**config.mk**
```make
export PLATFORM = asap7
export DESIGN_NAME = data_memory_bytelane_flat
export DESIGN_NICKNAME = d
export VERILOG_FILES = /design/src/rtl/data_memory_bytelane_if.sv /design/src/rtl/data_memory_bytelane.sv /design/src/flat_wrapper.sv
export SDC_FILE = /design/constraint.sdc
export NUM_CORES = 1
export LEC_CHECK = 0
export BUFFER_PORTS_ARGS = -buffer_cell BUFx3_ASAP7_75t_R
export CORE_MARGIN = 0.5
export CORE_UTILIZATION = 40
export CORNER = WC
export CTS_BUF_LIST = BUFx4_ASAP7_75t_R
export DETAILED_ROUTE_END_ITERATION = 10
export HOLD_SLACK_MARGIN = 6.0
export PLACE_DENSITY = 0.66
export SLEW_MARGIN = 0
export SYNTH_ARGS = -nofsm -noshare
export SYNTH_HDL_FRONTEND = slang
export SYNTH_SLANG_ARGS = --single-unit
```
**constraint.sdc**
```tcl
# times in ps, capacitances in fF
create_clock -name CLK -period 1760 [get_ports CLK]
set_input_delay 352 -clock CLK [delete_from_list [all_inputs] [get_ports CLK]]
set_output_delay 352 -clock CLK [all_outputs]
set_load 1 [all_outputs]
```
**src/rtl/data_memory_bytelane_if.sv**
```systemverilog
// Load/store bus between the MIPS datapath and the byte-lane data memory.
interface data_memory_bytelane_if;
    logic [31:0] Address;
    logic [31:0] Write_Data;
    logic        MemRead;
    logic        MemWrite;
    logic [1:0]  MemSize;
    logic        MemUnsigned;
    logic [31:0] Read_Data;
    logic        Read_Valid;
    logic        Mem_Ready;
    logic        Misaligned;

    modport master (
        output Address, Write_Data, MemRead, MemWrite, MemSize, MemUnsigned,
        input  Read_Data, Read_Valid, Mem_Ready, Misaligned
    );

    modport slave (
        input  Address, Write_Data, MemRead, MemWrite, MemSize, MemUnsigned,
        output Read_Data, Read_Valid, Mem_Ready, Misaligned
    );
endinterface

```
**src/rtl/data_memory_bytelane.sv**
```systemverilog
// Byte-addressable data memory: per-lane stores, extended registered loads,
// misalignment rejection and an optional post-reset clear sweep.
module data_memory_bytelane #(
    parameter int unsigned DATA_WIDTH = 32,
    parameter int unsigned ADDR_WIDTH = 5,
    parameter bit          INIT_CLEAR = 1'b1
) (
    input logic                   CLK,
    input logic                   RST,
    data_memory_bytelane_if.slave bus
);
    localparam int unsigned           DEPTH    = 2 ** ADDR_WIDTH;
    localparam logic [ADDR_WIDTH-1:0] LAST_IDX = ADDR_WIDTH'(DEPTH - 1);

    typedef enum logic {S_INIT, S_IDLE} state_t;

    state_t                  state_q, state_d;
    logic [ADDR_WIDTH-1:0]   clr_cnt_q, clr_cnt_d;
    logic [DATA_WIDTH-1:0]   read_data_q, read_data_d;
    logic                    read_valid_q, read_valid_d;
    logic                    misaligned_q, misaligned_d;
    logic                    mem_ready_q, mem_ready_d;

    logic [DATA_WIDTH-1:0]   mem [DEPTH];

    logic                    wr_en;
    logic [ADDR_WIDTH-1:0]   wr_idx;
    logic [3:0]              wr_be;
    logic [DATA_WIDTH-1:0]   wr_data;

    logic [ADDR_WIDTH-1:0]   word_idx;
    logic [1:0]              lane;
    logic                    aligned;
    logic [DATA_WIDTH-1:0]   cur_word;
    logic [DATA_WIDTH-1:0]   load_val;
    logic [7:0]              ld_byte;
    logic [15:0]             ld_half;
    logic [3:0]              st_be;
    logic [DATA_WIDTH-1:0]   st_data;
    logic                    unused_addr;

    assign unused_addr = ^bus.Address[31:ADDR_WIDTH+2];

    // Address decode, alignment check, load extraction and store lane steering
    always_comb begin
        word_idx = bus.Address[ADDR_WIDTH+1:2];
        lane     = bus.Address[1:0];
        cur_word = mem[word_idx];
        aligned  = 1'b0;
        load_val = cur_word;
        st_be    = 4'b0000;
        st_data  = bus.Write_Data;

        case (lane)
            2'd0:    ld_byte = cur_word[7:0];
            2'd1:    ld_byte = cur_word[15:8];
            2'd2:    ld_byte = cur_word[23:16];
            default: ld_byte = cur_word[31:24];
        endcase
        ld_half = lane[1] ? cur_word[31:16] : cur_word[15:0];

        case (bus.MemSize)
            2'b00: begin
                aligned  = 1'b1;
                load_val = bus.MemUnsigned ? {24'd0, ld_byte} : {{24{ld_byte[7]}}, ld_byte};
                st_be    = 4'b0001 << lane;
                st_data  = {4{bus.Write_Data[7:0]}};
            end
            2'b01: begin
                aligned  = ~lane[0];
                load_val = bus.MemUnsigned ? {16'd0, ld_half} : {{16{ld_half[15]}}, ld_half};
                st_be    = lane[1] ? 4'b1100 : 4'b0011;
                st_data  = {2{bus.Write_Data[15:0]}};
            end
            2'b10: begin
                aligned  = (lane == 2'b00);
                st_be    = 4'b1111;
            end
            default: aligned = 1'b0;
        endcase
    end

    // Next-state, array write port selection and registered output values
    always_comb begin
        state_d      = state_q;
        clr_cnt_d    = clr_cnt_q;
        read_data_d  = read_data_q;
        read_valid_d = 1'b0;
        misaligned_d = 1'b0;
        mem_ready_d  = 1'b0;
        wr_en        = 1'b0;
        wr_idx       = word_idx;
        wr_be        = st_be;
        wr_data      = st_data;

        case (state_q)
            S_INIT: begin
                wr_en     = 1'b1;
                wr_idx    = clr_cnt_q;
                wr_be     = 4'b1111;
                wr_data   = '0;
                clr_cnt_d = ADDR_WIDTH'(clr_cnt_q + 1'b1);
                if (clr_cnt_q == LAST_IDX) begin
                    state_d     = S_IDLE;
                    mem_ready_d = 1'b1;
                end
            end
            default: begin
                mem_ready_d = 1'b1;
                // Ready is itself registered, so it also masks the first edge out of reset
                if (mem_ready_q && (bus.MemRead || bus.MemWrite)) begin
                    if (aligned) begin
                        wr_en        = bus.MemWrite;
                        read_valid_d = bus.MemRead;
                        if (bus.MemRead) read_data_d = load_val;
                    end else begin
                        misaligned_d = 1'b1;
                    end
                end
            end
        endcase
    end

    always_ff @(posedge CLK or negedge RST) begin
        if (!RST) begin
            state_q      <= INIT_CLEAR ? S_INIT : S_IDLE;
            clr_cnt_q    <= '0;
            read_data_q  <= '0;
            read_valid_q <= 1'b0;
            misaligned_q <= 1'b0;
            mem_ready_q  <= 1'b0;
        end else begin
            state_q      <= state_d;
            clr_cnt_q    <= clr_cnt_d;
            read_data_q  <= read_data_d;
            read_valid_q <= read_valid_d;
            misaligned_q <= misaligned_d;
            mem_ready_q  <= mem_ready_d;
        end
    end

    // Array contents survive reset; only the clear sweep zeroes them
    always_ff @(posedge CLK) begin
        if (wr_en) begin
            for (int l = 0; l < 4; l++) begin
                if (wr_be[l]) mem[wr_idx][8*l +: 8] <= wr_data[8*l +: 8];
            end
        end
    end

    assign bus.Read_Data  = read_data_q;
    assign bus.Read_Valid = read_valid_q;
    assign bus.Misaligned = misaligned_q;
    assign bus.Mem_Ready  = mem_ready_q;
endmodule

```
**src/flat_wrapper.sv**
```systemverilog
// flat-port wrapper written by rule: the top's interface ports become plain ports
module data_memory_bytelane_flat 
#(
    parameter int unsigned DATA_WIDTH = 32,
    parameter int unsigned ADDR_WIDTH = 5,
    parameter bit          INIT_CLEAR = 1'b1
)
  (CLK, RST, bus_Address, bus_Write_Data, bus_MemRead, bus_MemWrite, bus_MemSize, bus_MemUnsigned, bus_Read_Data, bus_Read_Valid, bus_Mem_Ready, bus_Misaligned);
  data_memory_bytelane_if bus_i ();
  input logic CLK;
  input logic RST;
  input wire logic [$bits(bus_i.Address)-1:0] bus_Address;
  input wire logic [$bits(bus_i.Write_Data)-1:0] bus_Write_Data;
  input wire logic [$bits(bus_i.MemRead)-1:0] bus_MemRead;
  input wire logic [$bits(bus_i.MemWrite)-1:0] bus_MemWrite;
  input wire logic [$bits(bus_i.MemSize)-1:0] bus_MemSize;
  input wire logic [$bits(bus_i.MemUnsigned)-1:0] bus_MemUnsigned;
  output wire logic [$bits(bus_i.Read_Data)-1:0] bus_Read_Data;
  output wire logic [$bits(bus_i.Read_Valid)-1:0] bus_Read_Valid;
  output wire logic [$bits(bus_i.Mem_Ready)-1:0] bus_Mem_Ready;
  output wire logic [$bits(bus_i.Misaligned)-1:0] bus_Misaligned;
  assign bus_i.Address = bus_Address;
  assign bus_i.Write_Data = bus_Write_Data;
  assign bus_i.MemRead = bus_MemRead;
  assign bus_i.MemWrite = bus_MemWrite;
  assign bus_i.MemSize = bus_MemSize;
  assign bus_i.MemUnsigned = bus_MemUnsigned;
  assign bus_Read_Data = bus_i.Read_Data;
  assign bus_Read_Valid = bus_i.Read_Valid;
  assign bus_Mem_Ready = bus_i.Mem_Ready;
  assign bus_Misaligned = bus_i.Misaligned;
  data_memory_bytelane #(.DATA_WIDTH(DATA_WIDTH), .ADDR_WIDTH(ADDR_WIDTH), .INIT_CLEAR(INIT_CLEAR)) u_core (.CLK(CLK), .RST(RST), .bus(bus_i));
endmodule
```
# --- Word level (Yosys, flattened, before mapping) ---
# Memory sizes are Yosys's and may differ from the RTL's.
# Cells that the tools add are included.
totals:
  register_bits: 40
  ramBits: 1024
  output_inout_bits: 35
  wordCells: 54
  memories: 1
mem_list:
  columns: ["memory", "words", "width", "rd", "rd_clocked_by_memory_dff", "wr", "line_no", "text"]
  rows:
  - ["u_core.mem", 32, 32, 1, 0, 1, "data_memory_bytelane.sv:24", "logic [DATA_WIDTH-1:0] mem [DEPTH];"]
op_classes:
  addsub: 1
  n_eq_ne: 5
  shift: 1
  muxes: 35
  bitwise_logic: 1
  reduce_logical: 5
op_table:
  columns: ["op", "n"]
  rows:
  - ["$pmux 32 s2", 2]
  - ["$mux 32", 3]
  - ["$pmux 8 s3", 1]
  - ["$mux 1", 23]
  - ["$mux 16", 1]
  - ["$pmux 4 s3", 1]
  - ["$mux 4", 2]
  - ["$add 5x1->5 const B", 1]
  - ["$eq 5x5->1 const B", 1]
  - ["$mux 5", 1]
  - ["$eq 2x1->1 const B", 2]
  - ["$eq 2x2->1 const B", 2]
  - ["$logic_not 2->1", 2]
  - ["$reduce_and 4->1", 1]
  - ["$shl 1x2->4 const A", 1]
  - ["$pmux 1 s3", 1]
  - ["$logic_and 1x1->1", 1]
  - ["$logic_or 1x1->1", 1]
  - ["$not 1->1", 1]

# --- Longest topological paths before layout ---
# Gate-level depths: netlist (run 1).
logic_depth:
  word_depth: 7
  mapped_depth: 13
  depth_no_buf: 8

# --- Worst setup path after synthesis (run 1) ---
# OpenSTA, ideal clock, no wires.
synth_timing:
  kind: "input -> register"
  start: "input bus_Address[5]"
  end: "register u_core.read_data_q[29], in the netlist u_core.bus.Read_Data[29]"
  setup_time_ps: 12.9
  t_arrival_ps: 830.1
  required_ps: 1747.1
  slack_ps: 917.0
  path_stages: 10
  n_path_buf: 3
  path_cell_list: "BUFx2 -> INVx1 -> AND2x2 -> BUFx2 -> AO33x2 -> AO221x1 -> OA21x2 -> AO211x2 -> BUFx4f -> OA221x2"
synth_via:
  elab_chain_len: 4
  word_cells_on_any_way: 6
  cone_classes: "mux (5); memory (1)"
synth_rtl:
  columns: ["item", "line_no", "text"]
  rows:
  - ["start, declared", "flat_wrapper.sv:12", "input wire logic [$bits(bus_i.Address)-1:0] bus_Address;"]
  - ["$mem_v2 32x32 (*)", null, null]
  - ["$pmux 8 s3 / $mux 16 (equally long branches)", "data_memory_bytelane.sv:54, data_memory_bytelane.sv:60", null]
  - ["$mux 32 (on tied branches)", "data_memory_bytelane.sv:65, data_memory_bytelane.sv:71", null]
  - ["$pmux 32 s2 (*)", "data_memory_bytelane.sv:62", "case (bus.MemSize)"]
  - ["end signal, assigned", "data_memory_bytelane.sv:135", "read_data_q <= read_data_d;"]
  - ["end, declared", "data_memory_bytelane.sv:19", "logic [DATA_WIDTH-1:0] read_data_q, read_data_d;"]
# Every way passes the cells marked *; elsewhere a longest branch is shown, timed or not.
# A chain may end at the register's enable or synchronous reset.

# --- Worst setup path after layout (run 1) ---
layout_timing:
  start: "input bus_Address[4]"
  end: "register u_core.read_data_q[28], in the netlist u_core.bus.Read_Data[28]"
# The elaborated chain is that of the path after synthesis.

==> impl_metrics.ini, run 1 <==
[timing]
max_freq_mhz = 989.0
clock_skew_ps = 19.46
rsz0062_at_grt = false
fin_tns_setup_ps = 0
fin_crit_sh = 0.5745
hold_viol = 0
setup_viol = 0
max_slew_margin = 0.1108
slew_viol_final = 0
tightest_slew_ps = 284.5
period_minus_slack_ps = 1011

[placement]
io_buffers = 80
dpl_cell_area_sq_um = 727.5
place_congestion = 0.5687
place_hpwl_um = 10890

[yosys]
synthCells = 6038
synth_area_leader_cell = DFFHQNx1
yosysMostFrequentCell = DFFHQNx1
synth.distinct_cells = 35
synth_area_sq_um = 745.9
yosys.area.top_type_share = 0.4003
ys_warn_count = 1
synth_area_per_cell_sq_um = 0.1235
synth.area.top_cells = DFFHQNx1, NAND2x1, AO21x1
ys_seq_elements = 1064
ys_async_sr_fraction = 0.03759
synth_commonest_cells = DFFHQNx1, NAND2x1, AO21x1
yosysSeqAreaShare = 0.4207
synthFlopType = DFFHQNx1

[critical_path]
reg2reg_to = u_core.mem[8][25]$_DFFE_PP_
rrSetupSlack_ps = 876
worstPathCellList = BUFx4, INVx4, BUFx5, AND2x2, OA211x2, OR4x1, AO221x1, OA21x2, AO211x2, OA221x2
worstPathArrival_ps = 1191
critPathKind = in -> reg
cp_max_fo = 54
rr_worst_depth = 8
slowest_stage = BUFx5
crit-reg2reg-launch = u_core.state_q$_DFF_PN0_
critPathRequiredTime_ps = 1940
critPathBufInv = 3
cp-start-kind = primary input
critical-path-top-delay-family = compound AO/OA/AOI/OAI gates
max_stage_delay_ps = 114
critPathCaptureType = flip-flop

[drt]
vias_per_cell = 8.207
drtIter0Drc = 1380
wl_m2_um = 6721
vias = 52080
drt_wl_total_um = 17500
m4WireLength_um = 2087
wl_per_cell_um = 2.758
drcViolationCount = 0
antenna_left = 0
m3WireLength_um = 8274
firstDrtPassIters = 5

[clocking]
clock_latency_ps = 203
htreeDepth = 4
cts_hold_buf = 0
postCtsSetupBuffers = 0
cts_resized = 0
path_clk_slew_ps = 27
numCtsBuffers = 187
cts_sinks = 1064
cts_root_buf = BUFx4
tritoncts = done
clockBufferDepth = 3

[cells_and_area]
area_growth_pct = 1.703
final_layout_size_suffix_gt1_frac = 0.2510
diodes = 0
nNetsFinal = 5895
fin_area_sq_um = 758.6

[floorplan]
start_util = 0.4032
num_rows = 159
fp.coreArea_sq_um = 1850
die_h_um = 44.18
dieArea_sq_um = 1952
die_x_um = 44.18
ioPinCount = 106

[grt]
grt_pass1_vias = 44736
grt_start_max_net_pins = 93
grt.total_usage = 0.1048
grt_pass1_wl_um = 25710
grt_overflow = 0

[pwr]
p_per_area_nw_per_um2 = 1583
p_leak_nw = 9538
ir_drop_uv = 589.5

[worst_hold_path]
worstHoldPathType = reg -> reg
min-delay-start = u_core.mem[20][8]$_DFFE_PP_
min_to = u_core.mem[20][8]$_DFFE_PP_
min_path_cells = 2

[status]
outcome = completed

[flow_run]
cap_violations = 0
-- cell usage in the layout, fill, tap and decap left out, types with 110 or more instances in the layout --
cell,instances
DFFHQNx1,1024
NAND2x1,864
AND3x1,364
BUFx4,291
OA21x2,300
NOR2x1,521
OA211x2,510
INVx1,544
AND2x2,110
AO21x1,821
OR3x1,205
-- sequential cells by signal (all words and copies together), names as in the netlist --
| signal | count |
|---|---|
| u_core.state_q | 1 |
| u_core.bus.Read_Valid | 1 |
| u_core.bus.Read_Data | 32 |
| u_core.clr_cnt_q | 5 |
| u_core.bus.Misaligned | 1 |
| u_core.mem | 1024 |
-- how the worst max path moves through the flow --
stage	cells after the start	to	slack (ps)	startpoint
after CTS	10	u_core.bus.Read_Data[30]$_DFFE_PN0P_	770	bus_Address[4]
after global routing	10	u_core.bus.Read_Data[27]$_DFFE_PN0P_	766	bus_Address[4]
after floorplan	10	u_core.bus.Read_Data[29]$_DFFE_PN0P_	917	bus_Address[5]
final	10	u_core.bus.Read_Data[28]$_DFFE_PN0P_	749	bus_Address[4]
after detailed placement	10	u_core.bus.Read_Data[30]$_DFFE_PN0P_	558	bus_Address[4]
after global placement	10	u_core.bus.Read_Data[30]$_DFFE_PN0P_	562	bus_Address[4]
-- cell type report --
class	instances	area, sq um
Clock buffer	290	29.60
Clock inverter	23	1.516
Fill cell	8756	1091
Inverter	549	24.16
Multi-Input combinational cell	3862	365.1
Sequential cell	1064	313.8
Tap cell	398	11.61
Tie cell	40	1.750
Timing Repair Buffer	120	11.07
-- layer usage --
| layer | GRT usage | up-vias | share of wire |
|---|---|---|---|
| M3 | 0.2073 | 3146 | 0.47 |
| M7 | 0 | - | 0 |
| M5 | 0.01834 | 14 | 0.021 |
| M2 | 0.2497 | 28769 | 0.38 |
| M6 | 0 | 0 | 0.0032 |
| M1 | - | 19773 | - |
| M4 | 0.03667 | 378 | 0.12 |
-- stage by stage --
stage               utilization  instances  power, mW  hold slack, ps  setup WS [ps]
floorplan                     -       6077     0.7563           80.35          917.0
global placement         0.3932       6033     0.7821           96.37          561.6
detailed placement       0.3932       6033     0.7829           96.25          557.6
CTS                      0.4101       6346      1.202           96.25          769.7
global route             0.4101       6346      1.233           98.84          765.6
finish                   0.4101       6346      1.201           97.12          748.9
-- report_power, final --
| part | total [mW] | leakage (nW) | internal (mW) | switching (mW) |
|---|---|---|---|---|
| sequential | 0.608 | 2700 | 0.592 | 0.0131 |
| clock | 0.436 | 499 | 0.231 | 0.205 |
| combinational | 0.156 | 6330 | 0.0694 | 0.0805 |
| total | 1.20 | 9540 | 0.893 | 0.298 |
-- cells by family after synthesis --
kind of cell | after synthesis | synth area share
other | 1 | 0.00005864
XOR/XNOR | 7 | 0.001505
AND/OR/NAND/NOR | 2105 | 0.2471
buffers and inverters | 1111 | 0.08984
flip-flops | 1064 | 0.4207
AO/OA/AOI/OAI | 1750 | 0.2409
-- tightest hold or removal path, cell delays in order, from the launching register on --
cell and delay, ps:
DFFHQNx1 73, INVx1 15, AO21x1 31
Note: power is estimated with default switching activity, not from simulation.
==> inputs of run 2 (changes only) <==
Clock period 1760 ps to 1000 ps, I/O delays scaled along.
==> impl_metrics.ini, run 2 (synthesis gave the netlist of run 1 again) <==
[status]
outcome = finished with violations
violations = max-slew violations

[clocking]
clock_latency_ps = 201
path_clk_slew_ps = 28
cts_root_buf = BUFx4
cts_resized = 0
htreeDepth = 4
cts_sinks = 1064
numCtsBuffers = 188
tritoncts = done
clockBufferDepth = 3

[worst_hold_path]
min_path_cells = 2
worstHoldPathType = in -> reg

[cells_and_area]
final_layout_size_suffix_gt1_frac = 0.2573
final_cell_mix = DFFHQNx1, NAND2x1, AO21x1, INVx1, NOR2x1
largest_register_ffs = 1024
final_common_cell = DFFHQNx1
fin_area_sq_um = 763.3
diodes = 0
area_growth_pct = 2.340
largest-register = u_core.mem
layoutNonFillerInstCount = 6396
nFillCells = 8783
nNetsFinal = 5945

[timing]
setup_viol = 0
max_slew_margin = -0.01609
fin_tns_setup_ps = 0
fin_crit_sh = 0.7368
tightest_slew_ps = 325.2
hold_viol = 0
clock_skew_ps = 17.63
rsz0062_at_grt = false
slew_viol_final = 19
max_freq_mhz = 1357
setup_ws_ps = 263.2
period_minus_slack_ps = 736.8

[critical_path]
reg2reg_to = u_core.mem[4][20]$_DFFE_PP_
worstPathArrival_ps = 925
rr_worst_depth = 8
critPathCaptureType = flip-flop
cp-start-kind = flip-flop
rrSetupSlack_ps = 263
critPathKind = reg -> reg
crit-reg2reg-launch = u_core.state_q$_DFF_PN0_
crit_end = u_core.mem[4][20]$_DFFE_PP_
critical_path.startpoint = u_core.state_q$_DFF_PN0_
critPathRequiredTime_ps = 1188
cp_max_fo = 18

[grt]
grt_pass1_wl_um = 25630
grt_overflow = 0
grt_start_max_net_pins = 103
grt_pass1_vias = 44382
grt.total_usage = 0.1044

[pwr]
p_per_area_nw_per_um2 = 2761
ir_drop_uv = 1059
p_leak_nw = 9622

[drt]
drt_wl_total_um = 17490
vias = 52430
m3WireLength_um = 8283
antenna_left = 0
wl_per_cell_um = 2.735
vias_per_cell = 8.197
wl_m2_um = 6891
drtIter0Drc = 1400
m4WireLength_um = 1921
firstDrtPassIters = 4
drcViolationCount = 0

[floorplan]
num_rows = 159
fp.coreArea_sq_um = 1850
die_h_um = 44.18
ioPinCount = 106
start_util = 0.4032
die_x_um = 44.18
dieArea_sq_um = 1952

[placement]
place_congestion = 0.5651
place_hpwl_um = 11120
dpl_cell_area_sq_um = 731.4
place_ws_ps = 103.4
place_inst = 6077
io_buffers = 80

[flow_run]
cap_violations = 0
==> run 2: cell count changes in the layout (fill, tap and decap cells not counted), moves of 2 or more <==
| cell | previous run | this run |
|---|---|---|
| BUFx2 | 16 | 51 |
| BUFx6f | 5 | 15 |
| BUFx3 | 85 | 89 |
| BUFx4 | 291 | 287 |
| INVx3 | 2 | 4 |
| INVx6 | 0 | 2 |
==> run 2: layout make-up <==
class / instances / area, sq um / share of cell area
Tap cell: 398 / 11.61 / 0.01520
Timing Repair Buffer: 169 / 15.75 / 0.02063
Inverter: 549 / 24.16 / 0.03165
Clock inverter: 28 / 1.997 / 0.002617
Sequential cell: 1064 / 313.8 / 0.4110
Clock buffer: 286 / 29.19 / 0.03824
Multi-Input combinational cell: 3862 / 365.1 / 0.4783
Tie cell: 40 / 1.750 / 0.002292
==> run 2: what timing repair did <==
action                                 4_1_cts  5_1_grt
endpoints found under the hold margin       12        1
setup buffers                                0        0
hold buffers                                 3        1
==> run 2: metrics by stage <==
step                      utilization  power [mW]  hold slack [ps]
after floorplan                     -       1.324            80.35
after global placement         0.3954       1.370            96.36
after detailed placement       0.3954       1.371            96.32
after CTS                      0.4123       2.109            16.34
after global routing           0.4126       2.163            25.99
final                          0.4126       2.108            53.55
==> run 2: worst min path at each step <==
stage	startpoint	end	slack, ps
after global routing	bus_MemRead	u_core.bus.Misaligned$_DFF_PN0_	26
after detailed placement	u_core.mem[20][14]$_DFFE_PP_	u_core.mem[20][14]$_DFFE_PP_	96
after floorplan	u_core.bus.Read_Data[2]$_DFFE_PN0P_	u_core.bus.Read_Data[2]$_DFFE_PN0P_	80
after CTS	RST	u_core.clr_cnt_q[3]$_DFFE_PN0N_	16
after global placement	u_core.mem[5][0]$_DFFE_PP_	u_core.mem[5][0]$_DFFE_PP_	96
final	bus_MemRead	u_core.bus.Misaligned$_DFF_PN0_	54
==> run 2: report_power, final <==
part / leakage (nW) / total (mW) / internal [mW] / switching [mW]
Combinational: 6420 / 0.271 / 0.122 / 0.143
Sequential: 2700 / 1.07 / 1.04 / 0.0230
Clock: 501 / 0.769 / 0.404 / 0.364
Total: 9620 / 2.11 / 1.57 / 0.530
==> run 2: critical path: stages (launching register included) <==
cell         delay, ps
DFFASRHQNx1        101
BUFx2               69
NAND2x1             54
OAI21x1             31
NOR2x1             132
BUFx2               97
AND3x1             141
NOR2x1              46
AO21x1              41
==> run 2: layer usage <==
layer | vias up | track usage | share of wire
M1 | 19873 | - | -
M2 | 28984 | 0.2538 | 0.39
M3 | 3147 | 0.2063 | 0.47
M4 | 420 | 0.03078 | 0.11
M5 | 6 | 0.01893 | 0.022
M6 | 0 | 0 | 0.00040
M7 | - | 0 | 0
==> inputs of run 3 (changes only) <==
Settings changed: ABC_AREA set to 1, PLACE_DENSITY 0.66 to 0.68.
Clock period 1000 ps to 633 ps, I/O delays scaled along.
==> impl_metrics.ini, run 3 <==
[critical_path]
rrSetupSlack_ps = 13
reg2reg_to = u_core.mem[7][23]$_DFFE_PP_
critPathKind = reg -> reg
max_stage_delay_ps = 108
cp-start-kind = flip-flop
cp_max_fo = 9
slowest_stage = DFFASRHQNx1
critPathCaptureType = flip-flop
cp_common_cell = BUFx3
rr_worst_depth = 11
critPathBufInv = 4
worstPathCellList = BUFx3, BUFx3, NOR2x1, AO21x1, INVx1, AND2x2, AND2x2, BUFx3, NAND2x2, NOR2x1, AO21x1
worstPathArrival_ps = 794
critPathRequiredTime_ps = 807
crit-reg2reg-launch = u_core.state_q$_DFF_PN0_
critical-path-top-delay-family = simple AND/OR/NAND/NOR gates

[timing]
max_slew_margin = 0.1600
worst_hold_slack_ps = 29.88
clock_skew_ps = 20.42
hold_viol = 0
slew_viol_final = 0
period_minus_slack_ps = 620.4
fin_crit_sh = 0.9801
setup_viol = 0
rsz0062_at_grt = false
tightest_slew_ps = 268.8
max_freq_mhz = 1612

[pwr]
p_leak_nw = 11460
p_per_area_nw_per_um2 = 4023
total_power_mw = 3.425
ir_drop_uv = 1649

[yosys]
synth_area_per_cell_sq_um = 0.1274
synth_commonest_cells = AO21x1, DFFHQNx1, OAI21x1
yosys.area.top_type_share = 0.3805
ys_warn_count = 1
synth.area.top_cells = DFFHQNx1, AO21x1, OAI21x1
ys_async_sr_fraction = 0.03759
yosysSeqAreaShare = 0.3998
synth_area_sq_um = 784.7
ys_seq_elements = 1064
synth_area_leader_cell = DFFHQNx1
synthCells = 6160
yosysMostFrequentCell = AO21x1
synthFlopType = DFFHQNx1
synth.distinct_cells = 36

[drt]
drtIter0Drc = 1136
drt_wl_total_um = 20190
antenna_left = 0
drcViolationCount = 0
vias = 57659
firstDrtPassIters = 6
wl_per_cell_um = 2.876
vias_per_cell = 8.214

[clocking]
tritoncts = done
path_clk_slew_ps = 30
cts_sinks = 1064
numCtsBuffers = 189
cts_root_buf = BUFx4
clockBufferDepth = 3
clock_latency_ps = 204
htreeDepth = 4

[cells_and_area]
largest_register_ffs = 1024
final_common_cell = AO21x1
largest-register = u_core.mem
diodes = 0
final_cell_mix = AO21x1, DFFHQNx1, OAI21x1, AOI21x1, NOR2x1
nNetsFinal = 6545
area_growth_pct = 8.493
final_layout_size_suffix_gt1_frac = 0.2001

[floorplan]
die_x_um = 45.29
fp.coreArea_sq_um = 1946
dieArea_sq_um = 2051
ioPinCount = 106
die_h_um = 45.29
num_rows = 163
start_util = 0.4032

[worst_hold_path]
worstHoldPathType = in -> async

[flow_run]
cap_violations = 0

[placement]
place_congestion = 0.5887
place_hpwl_um = 14400
io_buffers = 80

[grt]
grt_pass1_wl_um = 29730
grt_pass1_vias = 50640
grt.total_usage = 0.1161
grt_start_max_net_pins = 97
grt_overflow = 0

[status]
outcome = completed
-- run 3: cell count changes after synthesis, sizes merged, moves of 43 or more --
cell / delta
AO21: +337
INV: -126
OAI21: +587
NAND2: -500
NOR2: -46
OAI22: +92
OA211: -509
AOI211: +43
OA21: -199
AOI21: +528
-- run 3: worst max-delay path by stage --
stage                                        start  cells past startpoint                                   end
final                     u_core.state_q$_DFF_PN0_                     11           u_core.mem[7][23]$_DFFE_PP_
after detailed placement            bus_Address[2]                     13   u_core.bus.Read_Data[9]$_DFFE_PN0P_
after global routing      u_core.state_q$_DFF_PN0_                     11          u_core.mem[23][25]$_DFFE_PP_
after global placement              bus_Address[2]                     13   u_core.bus.Read_Data[9]$_DFFE_PN0P_
after floorplan                     bus_Address[4]                     12  u_core.bus.Read_Data[16]$_DFFE_PN0P_
after CTS                 u_core.state_q$_DFF_PN0_                      3                         bus_Mem_Ready
-- run 3: final cells by class --
class | count | area, sq um
repair buffers | 613 | 60.36
clock buffers | 288 | 29.39
clock inverters | 41 | 3.353
well taps | 408 | 11.90
multi-input cells | 4143 | 411.2
inverters | 423 | 19.61
flip-flops and latches | 1064 | 313.8
fillers | 9342 | 1095
tie cells | 40 | 1.750
-- run 3: timing repair --
action                     CTS  global route
setup endpoints to repair    1            69
hold buffers                20             3
hold endpoints to repair   108             4
setup buffers                1             0
-- run 3: layer usage --
metal  wire, um  up-vias  global-route usage
M4         2632      394             0.03266
M7            0        -                   0
M2         7634    31982              0.2880
M6            8        0                   0
M5          420        8             0.02012
M3         9495     3730              0.2264
M1            -    21545                   -
-- run 3: per-stage QoR --
| stage | std cells | worst slack [ps] | TNS [ps] | cell area (sq um) | utilization |
|---|---|---|---|---|---|
| after floorplan | 6199 | 33.32 | 0 | 786.4 | - |
| after CTS | 7017 | 1.068 | 0 | 850.8 | 0.4371 |
| after detailed placement | 6667 | -8.235 | -56.51 | 816.4 | 0.4194 |
| after global placement | 6667 | -8.205 | -55.31 | 816.4 | 0.4194 |
| after global routing | 7020 | 3.361 | 0 | 851.4 | 0.4374 |
| final | 7020 | 12.61 | 0 | 851.4 | 0.4374 |
-- run 3: cells by family (layout without fill, tap and decap cells) --
family | count (synthesis) | in the layout | share of synthesized area
compound gates | 2539 | 2539 | 0.3398
xor+xnor | 4 | 4 | 0.0008175
buf+inv | 952 | 1365 | 0.07657
flops | 1064 | 1064 | 0.3998
other cells | 1 | 40 | 0.00005574
simple gates | 1600 | 1600 | 0.1829
-- run 3: worst register-to-register path: cells and delay by family, from the launching register on --
| family | cells | stage delay [ps] |
|---|---|---|
| AND/OR/NAND/NOR | 5 | 227 |
| AO/OA/AOI/OAI | 2 | 72 |
| flip-flops | 1 | 108 |
| buffers and inverters | 4 | 187 |
-- run 3: report_power, final --
| part | internal (mW) | switching, mW | total, mW | leakage (nW) |
|---|---|---|---|---|
| Sequential | 1.65 | 0.0331 | 1.69 | 2710 |
| Clock | 0.649 | 0.591 | 1.24 | 517 |
| Combinational | 0.190 | 0.296 | 0.494 | 8230 |
